$ cat config.mk
export PLATFORM = asap7
export DESIGN_NAME = fir_out_buffer
export DESIGN_NICKNAME = d
export VERILOG_FILES = /design/src/rtl/fir_pkg.sv /design/src/rtl/sync_fifo.sv /design/src/rtl/fir_out_buffer.sv
export SDC_FILE = /design/constraint.sdc
export NUM_CORES = 1
export LEC_CHECK = 0
export BUFFER_PORTS_ARGS = -buffer_cell BUFx3_ASAP7_75t_R
export CAP_MARGIN = 10
export CORE_MARGIN = 0.75
export CORE_UTILIZATION = 25
export CORNER = BC
export CTS_CLUSTER_SIZE = 30
export DETAILED_ROUTE_END_ITERATION = 8
export GPL_TIMING_DRIVEN = 1
export PLACE_DENSITY = 0.55
export SLEW_MARGIN = 15
export SYNTH_ARGS = -nofsm -noshare
export SYNTH_HDL_FRONTEND = slang
export SYNTH_SLANG_ARGS = --single-unit
$ cat constraint.sdc
# times in ps, capacitances in fF
create_clock -name clk -period 210 [get_ports clk]
set_input_delay 0 -clock clk [delete_from_list [all_inputs] [get_ports clk]]
set_output_delay 0 -clock clk [all_outputs]
set_load 2 [all_outputs]
$ cat src/rtl/fir_pkg.sv
// Shared FIR output-path constants: datapath widths, clamp limits and drop counter width.
package fir_pkg;

  localparam int unsigned FIR_WIDTH_OUT   = 20;
  localparam int unsigned FIR_WIDTH_FINAL = 8;
  localparam int unsigned FIR_FRAC_SHIFT  = 8;
  localparam int unsigned FIR_FIFO_DEPTH  = 4;
  localparam int unsigned DROP_CNT_W      = 8;

  // Clamp limits of a signed w-bit sample.
  function automatic int final_max(input int unsigned w);
    return (1 << (w - 1)) - 1;
  endfunction

  function automatic int final_min(input int unsigned w);
    return -(1 << (w - 1));
  endfunction

  localparam int FINAL_MAX = final_max(FIR_WIDTH_FINAL);
  localparam int FINAL_MIN = final_min(FIR_WIDTH_FINAL);

  localparam logic [DROP_CNT_W-1:0] DROP_CNT_MAX = '1;

endpackage

$ cat src/rtl/sync_fifo.sv
// Single-clock FIFO with registered storage; head is presented combinationally from the head entry.
module sync_fifo #(
  parameter int unsigned WIDTH = 8,
  parameter int unsigned DEPTH = 4
) (
  input  logic             clk,
  input  logic             rst,
  input  logic             push,
  input  logic             pop,
  input  logic [WIDTH-1:0] wdata,
  output logic [WIDTH-1:0] rdata,
  output logic             empty,
  output logic             full
);

  localparam int unsigned PW = (DEPTH > 1) ? $clog2(DEPTH) : 1;
  localparam int unsigned CW = $clog2(DEPTH) + 1;

  logic [WIDTH-1:0] mem [DEPTH];
  logic [PW-1:0]    wptr;
  logic [PW-1:0]    rptr;
  logic [CW-1:0]    count;
  logic             do_push_c;
  logic             do_pop_c;

  assign empty     = (count == '0);
  assign full      = (count == CW'(DEPTH));
  assign do_pop_c  = pop & ~empty;
  // A full FIFO still accepts a write when the head leaves on the same edge.
  assign do_push_c = push & (~full | do_pop_c);
  assign rdata     = empty ? '0 : mem[rptr];

  always_ff @(posedge clk) begin
    if (do_push_c) mem[wptr] <= wdata;
  end

  always_ff @(posedge clk or negedge rst) begin
    if (!rst) begin
      wptr  <= '0;
      rptr  <= '0;
      count <= '0;
    end else begin
      if (do_push_c) wptr <= wptr + PW'(1);
      if (do_pop_c)  rptr <= rptr + PW'(1);
      case ({do_push_c, do_pop_c})
        2'b10:   count <= count + CW'(1);
        2'b01:   count <= count - CW'(1);
        default: count <= count;
      endcase
    end
  end

endmodule

$ cat src/rtl/fir_out_buffer.sv
// Rounds and clamps FIR results, buffers them in a FIFO for a ready/valid consumer, and tracks saturation/drops.
module fir_out_buffer
  import fir_pkg::*;
#(
  parameter int unsigned WIDTH_OUT   = FIR_WIDTH_OUT,
  parameter int unsigned WIDTH_FINAL = FIR_WIDTH_FINAL,
  parameter int unsigned FRAC_SHIFT  = FIR_FRAC_SHIFT,
  parameter int unsigned FIFO_DEPTH  = FIR_FIFO_DEPTH
) (
  input  logic                   clk,
  input  logic                   rst,
  input  logic                   in_valid,
  input  logic [WIDTH_OUT-1:0]   in_data,
  output logic                   out_valid,
  input  logic                   out_ready,
  output logic [WIDTH_FINAL-1:0] out_data,
  output logic                   sat_flag,
  output logic                   ovf_flag,
  output logic [DROP_CNT_W-1:0]  drop_cnt,
  input  logic                   flag_clr
);

  // One guard bit above the input so the rounding add cannot wrap.
  localparam int unsigned GW = WIDTH_OUT + 1;
  localparam logic signed [GW-1:0] RND    = GW'((1 << FRAC_SHIFT) >> 1);
  localparam logic signed [GW-1:0] SAT_HI = GW'(final_max(WIDTH_FINAL));
  localparam logic signed [GW-1:0] SAT_LO = GW'(final_min(WIDTH_FINAL));

  logic signed [GW-1:0]    ext_c;
  logic signed [GW-1:0]    rnd_c;
  logic signed [GW-1:0]    shf_c;
  logic [WIDTH_FINAL-1:0]  cond_c;
  logic                    clamp_c;

  logic                    s1_valid;
  logic [WIDTH_FINAL-1:0]  s1_data;

  logic                    fifo_empty;
  logic                    fifo_full;
  logic                    pop_c;
  logic                    drop_c;
  logic                    sat_set_c;

  always_comb begin
    ext_c   = {in_data[WIDTH_OUT-1], in_data};
    rnd_c   = ext_c + RND;
    shf_c   = rnd_c >>> FRAC_SHIFT;
    clamp_c = 1'b0;
    cond_c  = shf_c[WIDTH_FINAL-1:0];
    if (shf_c > SAT_HI) begin
      clamp_c = 1'b1;
      cond_c  = SAT_HI[WIDTH_FINAL-1:0];
    end else if (shf_c < SAT_LO) begin
      clamp_c = 1'b1;
      cond_c  = SAT_LO[WIDTH_FINAL-1:0];
    end
  end

  always_ff @(posedge clk or negedge rst) begin
    if (!rst) begin
      s1_valid <= 1'b0;
      s1_data  <= '0;
    end else begin
      s1_valid <= in_valid;
      if (in_valid) s1_data <= cond_c;
    end
  end

  assign out_valid = ~fifo_empty;
  assign pop_c     = out_valid & out_ready;
  assign drop_c    = s1_valid & fifo_full & ~pop_c;
  assign sat_set_c = in_valid & clamp_c;

  sync_fifo #(
    .WIDTH (WIDTH_FINAL),
    .DEPTH (FIFO_DEPTH)
  ) u_fifo (
    .clk   (clk),
    .rst   (rst),
    .push  (s1_valid),
    .pop   (pop_c),
    .wdata (s1_data),
    .rdata (out_data),
    .empty (fifo_empty),
    .full  (fifo_full)
  );

  // Sticky status; a coincident set event beats flag_clr.
  always_ff @(posedge clk or negedge rst) begin
    if (!rst) begin
      sat_flag <= 1'b0;
      ovf_flag <= 1'b0;
      drop_cnt <= '0;
    end else begin
      sat_flag <= sat_set_c | (sat_flag & ~flag_clr);
      ovf_flag <= drop_c | (ovf_flag & ~flag_clr);
      if (drop_c) begin
        if (flag_clr)                       drop_cnt <= DROP_CNT_W'(1);
        else if (drop_cnt != DROP_CNT_MAX)  drop_cnt <= drop_cnt + DROP_CNT_W'(1);
      end else if (flag_clr) begin
        drop_cnt <= '0;
      end
    end
  end

endmodule

==> flow_summary.yaml, run 1 <==
cts:
  cts_root_buf: "BUFx4"
  ctsHtreeMaxLevel: 3
  cts_buffers: 9
  insertion_delay_ps: 46
  cts_tree: "done"
  clk_pin_slew_worst_paths_ps: 16
  clk_path_buf_depth: 2
  clock-sinks: 58
drt:
  drt-initial-drc-count: 52
  drc: 0
  wirelength_um: 846
  vias: 3111
  wl_m3_um: 393
  viasPerCell: 5.81
  wirelength_m2_um: 380
  drt_pass1_iterations: 4
  wl_m4_um: 50
  top_layer_used: "M5"
  wl_per_cell_um: 1.58
  drtAntennaViolNets: 0
layout:
  layout.cells.non_filler: 535
  nFillCells: 835
  layout.nets: 457
  antennaDiodeCount: 0
  syn_to_final_growth_pct: 22.9
  final_util: 0.316
  drive_gt1_frac: 0.421
critical_path:
  r2r_end: "u_fifo.mem[3][0]"
  startpoint: "u_fifo.count[1]"
  start_kind: "register"
  r2r-start: "u_fifo.count[1]"
  cp_max_fo: 10
  worstPathArrival_ps: 234
  r2r_setup_slack_ps: 11
  endpoint_kind: "register"
  path_class: "reg -> reg"
  crit_path_end: "u_fifo.mem[3][0]"
  reg2reg_depth: 5
  cp.required_ps: 245
yosys:
  yosysTopAreaCell: "DFFASRHQNx1"
  ys_ff_latch: 58
  async_flop_share: 0.448
  synth_most_common_cell: "INVx1"
  syn_area_um2: 45.9
  ys_seq_area_frac: 0.418
  avgSynthCellArea_um2: 0.132
  synth_top_flop_cell: "DFFHQNx1"
  synth_top_area_share: 0.215
  synthTopCellsByCount: "INVx1 (43), NAND2x1 (36), DFFHQNx1 (32), OA21x2 (30), AOI21x1 (28)"
  yosysWarnings: 1
  synth.area.top_cells: "DFFASRHQNx1 (21%), DFFHQNx1 (20%), AOI21x1 (7.1%), NAND2x1 (6.9%), OA21x2 (6.7%)"
  yosys.cell_types.count: 27
  syn-instance-count: 347
floorplan:
  die_h_um: 15.0
  ioPinCount: 44
  core_area_um2: 179
  start_util: 0.257
  rows: 49
  die_x_um: 15.0
  dieArea_um2: 226
place:
  place_inst: 492
  port_buffers: 36
  post-dp-hpwl_um: 601
  gp_congestion: 0.546
power_and_ir_drop:
  cellPowerDensity_nw_per_um2: 38500
  p_leak_uw: 0.0322
  ir_worst_vdd_mv: 8.30
min_path:
  hp-class: "in -> reg"
  hold_depth: 5
sta:
  fmax_ghz: 5.03
  skew_ps: 2.83
  drv_slew: 0
  rsz0062_at_grt: "no"
  period_needed_ps: 199
  setup_viol: 0
  slew_headroom: 0.731
  hold_viol_final: 0
  setup_tns_ps: 0
  fin_crit_sh: 0.947
  worst_pin_slew_ps: 86.0
  whs_ps: 1.84
global_route:
  grt_pass1_wl_um: 1400
  grt_util_all_layers: 0.0486
  grt_start_max_net_pins: 34
  first_global_vias: 2982
  gr-total-overflow: 0
status:
  outcome: "finished clean"
job:
  maxCapViolCount: 0
[power breakdown]
part / switching [uW] / internal (uW) / leakage, uW
clock: 163 / 291 / 0.00209
combinational: 435 / 532 / 0.0226
sequential: 115 / 638 / 0.00745
total: 713 / 1460 / 0.0322
[what timing repair did]
action,CTS,global route
hold buffers,24,1
resized for setup,0,0
hold endpoints to repair,50,1
setup buffers,0,2
endpoints found under the setup margin,0,8
[sequential cells by signal, summed over array words and instances, names as in the netlist]
signal and cells:
s1_data 8, ovf_flag 1, u_fifo.rptr 2, u_fifo.count 3
drop_cnt 8, sat_flag 1, u_fifo.mem 32, u_fifo.wptr 2
s1_valid 1
[critical path: stages (launching register included)]
cell	delay, ps
DFFASRHQNx1	53
BUFx3	21
AND4x1	22
OR4x1	53
AND2x2	27
AOI21x1	9
[stage by stage]
| step | total power (uW) | instance area (um2) | setup slack, ps |
|---|---|---|---|
| after floorplan | 1540 | 47.0 | 11.3 |
| after global placement | 1710 | 52.0 | 18.8 |
| after detailed placement | 1720 | 52.0 | 17.1 |
| after CTS | 2180 | 56.2 | 3.86 |
| after global routing | 2250 | 56.4 | 4.82 |
| final | 2170 | 56.4 | 11.1 |
[cell usage in the layout (no fill, tap or decap), types with 6 or more instances in the layout]
cell type	Yosys	routed
AND2x2	27	27
AND3x1	12	12
AND4x1	7	7
AO21x1	7	7
AOI21x1	28	28
BUFx2	21	26
BUFx3	0	46
BUFx4	0	9
DFFASRHQNx1	26	26
DFFHQNx1	32	32
INVx1	43	43
NAND2x1	36	36
NOR2x1	8	8
OA211x2	22	22
OA21x2	30	30
OAI21x1	7	7
OR3x1	9	9
OR4x1	8	8
TIEHIx1	1	26
XNOR2x2	6	6
XOR2x2	6	6
[kinds of logic after synthesis]
family                 synth area share
flip-flops                        0.418
buffers and inverters            0.0807
AO/OA/AOI/OAI                     0.231
AND/OR/NAND/NOR                   0.227
other                          0.000953
XOR/XNOR                         0.0419
[per-layer routing]
| layer | global-route usage | up-vias |
|---|---|---|
| M5 | 0.0160 | 0 |
| M1 | - | 1297 |
| M7 | 0 | - |
| M2 | 0.115 | 1659 |
| M6 | 0 | 0 |
| M4 | 0.0171 | 25 |
| M3 | 0.0898 | 130 |
[area by class of cell]
cell class / instances / area [um2] / area share
Inverter: 43 / 1.88 / 0.0333
Clock inverter: 1 / 0.0729 / 0.00129
Sequential cell: 58 / 19.2 / 0.340
Tie cell: 26 / 1.14 / 0.0202
Clock buffer: 15 / 2.33 / 0.0413
Timing Repair Buffer: 72 / 5.99 / 0.106
Tap cell: 98 / 2.86 / 0.0506
Multi-Input combinational cell: 222 / 23.0 / 0.407
[worst min-delay path by stage]
stage                start           to
2_1_floorplan          rst  drop_cnt[0]
3_3_place_gp      in_valid     s1_valid
3_5_place_dp      in_valid     s1_valid
4_1_cts        in_data[17]     sat_flag
5_1_grt        in_data[17]     sat_flag
6_report       in_data[17]     sat_flag
Note: power is estimated with default switching activity, not from simulation.
==> inputs of run 2 (changes only) <==
GPL_ROUTABILITY_DRIVEN = 0   (was not set)
RECOVER_POWER = 50   (was not set)
==> flow_summary.yaml, run 2 (synthesis results as in run 1) <==
layout:
  regMostFlops: "u_fifo.mem"
  seqCellArea_um2: 19.2
  largest_reg_flops: 32
  syn_to_final_growth_pct: 22.8
  final_common_cell: "INVx1"
  nFillCells: 835
  multi_input_area_um2: 23.0
  layout.nets: 457
  drive_gt1_frac: 0.421
  antennaDiodeCount: 0
  reg.largest.list: "u_fifo.mem x32, drop_cnt x8, s1_data x8"
  mostFrequentLayoutCells: "INVx1 (43), BUFx3 (41), NAND2x1 (36)"
sta:
  finalWorstSetupSlack_ps: 11.1
  skew_ps: 2.83
  rsz0062_at_grt: "no"
  setup_tns_ps: 0
  worst_pin_slew_ps: 86.0
  fin_crit_sh: 0.947
  hold_viol_final: 0
  fmax_ghz: 5.03
  setup_viol: 0
  drv_slew: 0
  slew_headroom: 0.731
  period_needed_ps: 199
global_route:
  m4_usage: 0.0171
  gr-total-overflow: 0
  grt.busiest_layer: "M2"
  grt_util_m3: 0.0898
  grt_pass1_wl_um: 1400
  grt_util_all_layers: 0.0486
  grt_start_max_net_pins: 34
  use_m2: 0.115
  first_global_vias: 2982
place:
  post-dp-hpwl_um: 601
  pre_cts_slack_ps: 17.1
  port_buffers: 36
drt:
  wl_m3_um: 393
  wirelength_m2_um: 380
  vias: 3111
  wirelength_um: 847
  viasPerCell: 5.81
  wl_per_cell_um: 1.58
  wl_m4_um: 51
  drtAntennaViolNets: 0
  drt_pass1_iterations: 4
  drt-initial-drc-count: 52
  drc: 0
critical_path:
  path_class: "reg -> reg"
  cpPeakStageDelay_ps: 53
  worstPathArrival_ps: 234
  cp.required_ps: 245
  critPathTopFamily: "simple AND/OR/NAND/NOR gates"
  cp_max_fo: 10
  cp_slowest_cell: "DFFASRHQNx1"
  start_kind: "register"
  crit_path_cell_trace: "BUFx3 > AND4x1 > OR4x1 > AND2x2 > AOI21x1"
  critPathBufInv: 1
  endpoint_kind: "register"
status:
  outcome: "finished clean"
floorplan:
  die_x_um: 15.0
  die_h_um: 15.0
  core_area_um2: 179
  rows: 49
  start_util: 0.257
  dieArea_um2: 226
  ioPinCount: 44
cts:
  clk_path_buf_depth: 2
  cts_tree: "done"
  cts.repair.resized: 0
  clock-sinks: 58
  insertion_delay_ps: 46
  cts_root_buf: "BUFx4"
  clk_pin_slew_worst_paths_ps: 16
  ctsHtreeMaxLevel: 3
  cts_buffers: 9
power_and_ir_drop:
  ir_worst_vdd_mv: 8.30
  cellPowerDensity_nw_per_um2: 38600
  p_leak_uw: 0.0320
job:
  maxCapViolCount: 0
min_path:
  hp-class: "in -> reg"
[run 2: power by group]
part           internal, uW  leakage (uW)  switching, uW  total [uW]
clock network           291       0.00209            163         454
registers               638       0.00745            115         753
logic                   531        0.0225            435         966
total                  1460        0.0320            713        2170
[run 2: tightest hold or removal path: stages]
cell	delay, ps
BUFx3	11
AND4x1	20
OAI21x1	6
AND3x1	11
AO21x1	12
[run 2: layout make-up]
class | instances | area share
multi-input cells | 222 | 0.408
flip-flops and latches | 58 | 0.340
repair buffers | 72 | 0.105
well taps | 98 | 0.0507
clock buffers | 15 | 0.0414
inverters | 43 | 0.0334
tie cells | 26 | 0.0202
clock inverters | 1 | 0.00129
[run 2: routing by layer]
metal  up-vias  share of wire
M7           -              0
M6           0              0
M5           0          0.025
M4          25          0.060
M3         130           0.46
M2        1659           0.45
M1        1297              -
[run 2: timing repair]
action,4_1_cts,5_1_grt
hold buffers,24,1
hold endpoints to repair,50,1
setup buffers,0,2
endpoints found under the setup margin,0,8
[run 2: final timing paths]
kind,start,to,slack [ps],depth (start not counted)
setup / recovery,u_fifo.count[1],u_fifo.mem[3][0],11,5
hold / removal,in_data[17],sat_flag,2,5
setup reg to reg,u_fifo.count[1],u_fifo.mem[3][0],11,5
hold reg to reg,u_fifo.mem[3][4],u_fifo.mem[3][4],46,2
max in group asynchronous,rst,s1_data[1],178,5
min in group asynchronous,rst,drop_cnt[3],11,5
[run 2: through the flow]
stage	cell area, um2	hold WS, ps	std cells	power (uW)	util
2_1_floorplan	47.0	-16.9	372	1540	-
3_3_place_gp	52.0	6.74	492	1710	0.291
3_5_place_dp	52.0	6.85	492	1720	0.291
4_1_cts	56.2	0.315	532	2180	0.315
5_1_grt	56.4	0.324	535	2250	0.316
6_report	56.4	1.84	535	2170	0.316
==> inputs of run 3 (changes only) <==
--- a/constraint.sdc
+++ b/constraint.sdc
@@ -4,2 +4,2 @@
 set_output_delay 0 -clock clk [all_outputs]
-set_load 2 [all_outputs]
+set_load 0.5 [all_outputs]
==> flow_summary.yaml, run 3 (synthesis results as in run 1) <==
status:
  outcome: "finished clean"
layout:
  final_common_cell: "INVx1"
  nFillCells: 843
  seqCellArea_um2: 19.2
  largest_reg_flops: 32
  mostFrequentLayoutCells: "INVx1 (43), BUFx2 (38), NAND2x1 (36)"
  multi_input_area_um2: 23.0
  reg.largest.list: "u_fifo.mem x32, drop_cnt x8, s1_data x8"
  antennaDiodeCount: 0
  syn_to_final_growth_pct: 22.6
  final_util: 0.315
  layout.nets: 457
  drive_gt1_frac: 0.421
  regMostFlops: "u_fifo.mem"
global_route:
  first_global_vias: 2982
  grt_util_all_layers: 0.0486
  grt_pass1_wl_um: 1400
  gr-total-overflow: 0
  grt_start_max_net_pins: 34
power_and_ir_drop:
  cellPowerDensity_nw_per_um2: 38000
  p_leak_uw: 0.0317
  ir_worst_vdd_mv: 8.29
sta:
  slew_headroom: 0.732
  drv_slew: 0
  setup_tns_ps: 0
  fmax_ghz: 5.00
  fin_crit_sh: 0.953
  skew_ps: 2.56
  period_needed_ps: 200
  rsz0062_at_grt: "no"
  finalWorstSetupSlack_ps: 9.84
  hold_viol_final: 0
  whs_ps: 1.74
  worst_pin_slew_ps: 85.8
  setup_viol: 0
critical_path:
  cp_common_cell: "BUFx3"
  cp_max_fo: 10
  crit_path_cell_trace: "INVx1 > OR3x1 > BUFx3 > OA21x2 > BUFx3"
  cp.required_ps: 210
  cp_slowest_cell: "DFFASRHQNx1"
  worstPathArrival_ps: 200
  start_kind: "register"
  path_class: "reg -> out"
  cpPeakStageDelay_ps: 57
  endpoint_kind: "output pin"
cts:
  insertion_delay_ps: 46
  cts_root_buf: "BUFx4"
  clk_pin_slew_worst_paths_ps: 15
  ctsHtreeMaxLevel: 3
  clock-sinks: 58
  cts_tree: "done"
  clk_path_buf_depth: 2
  cts_buffers: 9
drt:
  viasPerCell: 5.86
  wl_per_cell_um: 1.58
  drc: 0
  drt_pass1_iterations: 4
  wirelength_m2_um: 377
  drtAntennaViolNets: 0
  wl_m3_um: 395
  wirelength_um: 847
  wl_m4_um: 52
  drt-initial-drc-count: 53
  top_layer_used: "M5"
  vias: 3134
floorplan:
  start_util: 0.257
  core_area_um2: 179
  die_h_um: 15.0
  ioPinCount: 44
  dieArea_um2: 226
  die_x_um: 15.0
  rows: 49
job:
  maxCapViolCount: 0
place:
  post-dp-hpwl_um: 601
  port_buffers: 36
  pre_cts_slack_ps: 17.1
min_path:
  hp-class: "in -> reg"
run 3: changes by cell type in the layout (fill, tap and decap cells not counted):
cell   previous run  this run
BUFx2            31        38
BUFx3            41        34
run 3: worst max-delay path, delay by kind of cell (launching register included):
| family | cells | cell delay, ps |
|---|---|---|
| and+or+nand+nor | 1 | 26 |
| AOI/OAI and AO/OA | 1 | 17 |
| DFF | 1 | 57 |
| buffers and inverters | 3 | 53 |
run 3: metal layers:
layer,global-route usage,vias to the layer above
M1,-,1297
M2,0.115,1682
M3,0.0898,130
M4,0.0171,25
M5,0.0160,0
M6,0,0
M7,0,-
run 3: where the power goes:
group	switching [uW]	internal (uW)
Clock	162	291
Sequential	117	638
Combinational	398	529
Total	677	1460
run 3: area by class of cell:
class | instances | share of cell area
clock buffers | 15 | 0.0415
clock inverters | 1 | 0.00130
flip-flops and latches | 58 | 0.341
inverters | 43 | 0.0334
tie cells | 26 | 0.0202
repair buffers | 72 | 0.103
multi-input cells | 222 | 0.408
well taps | 98 | 0.0508
run 3: path summary, 6_finish.rpt:
path / startpoint / end / slack, ps / depth (start not counted)
worst max-delay path: u_fifo.count[1] / out_data[7] / 10 / 5
worst min-delay path: out_ready / u_fifo.rptr[0] / 2 / 5
worst max register to register: u_fifo.count[0] / u_fifo.mem[3][0] / 15 / 5
worst min register to register: u_fifo.mem[1][4] / u_fifo.mem[1][4] / 46 / 2
max in group asynchronous: rst / s1_data[1] / 178 / 5
min in group asynchronous: rst / drop_cnt[3] / 11 / 5
run 3: stage by stage:
stage	total power [uW]	std cells	instance area, um2
finish	2130	535	56.2
global route	2220	535	56.2
CTS	2140	532	56.2
detailed placement	1680	492	52.0
global placement	1670	492	52.0
floorplan	1500	372	47.0
run 3: timing repair:
action	4_1_cts	5_1_grt
hold buffers	24	1
endpoints found under the hold margin	50	1
endpoints found under the setup margin	0	8
resized for setup	0	0
setup buffers	0	2
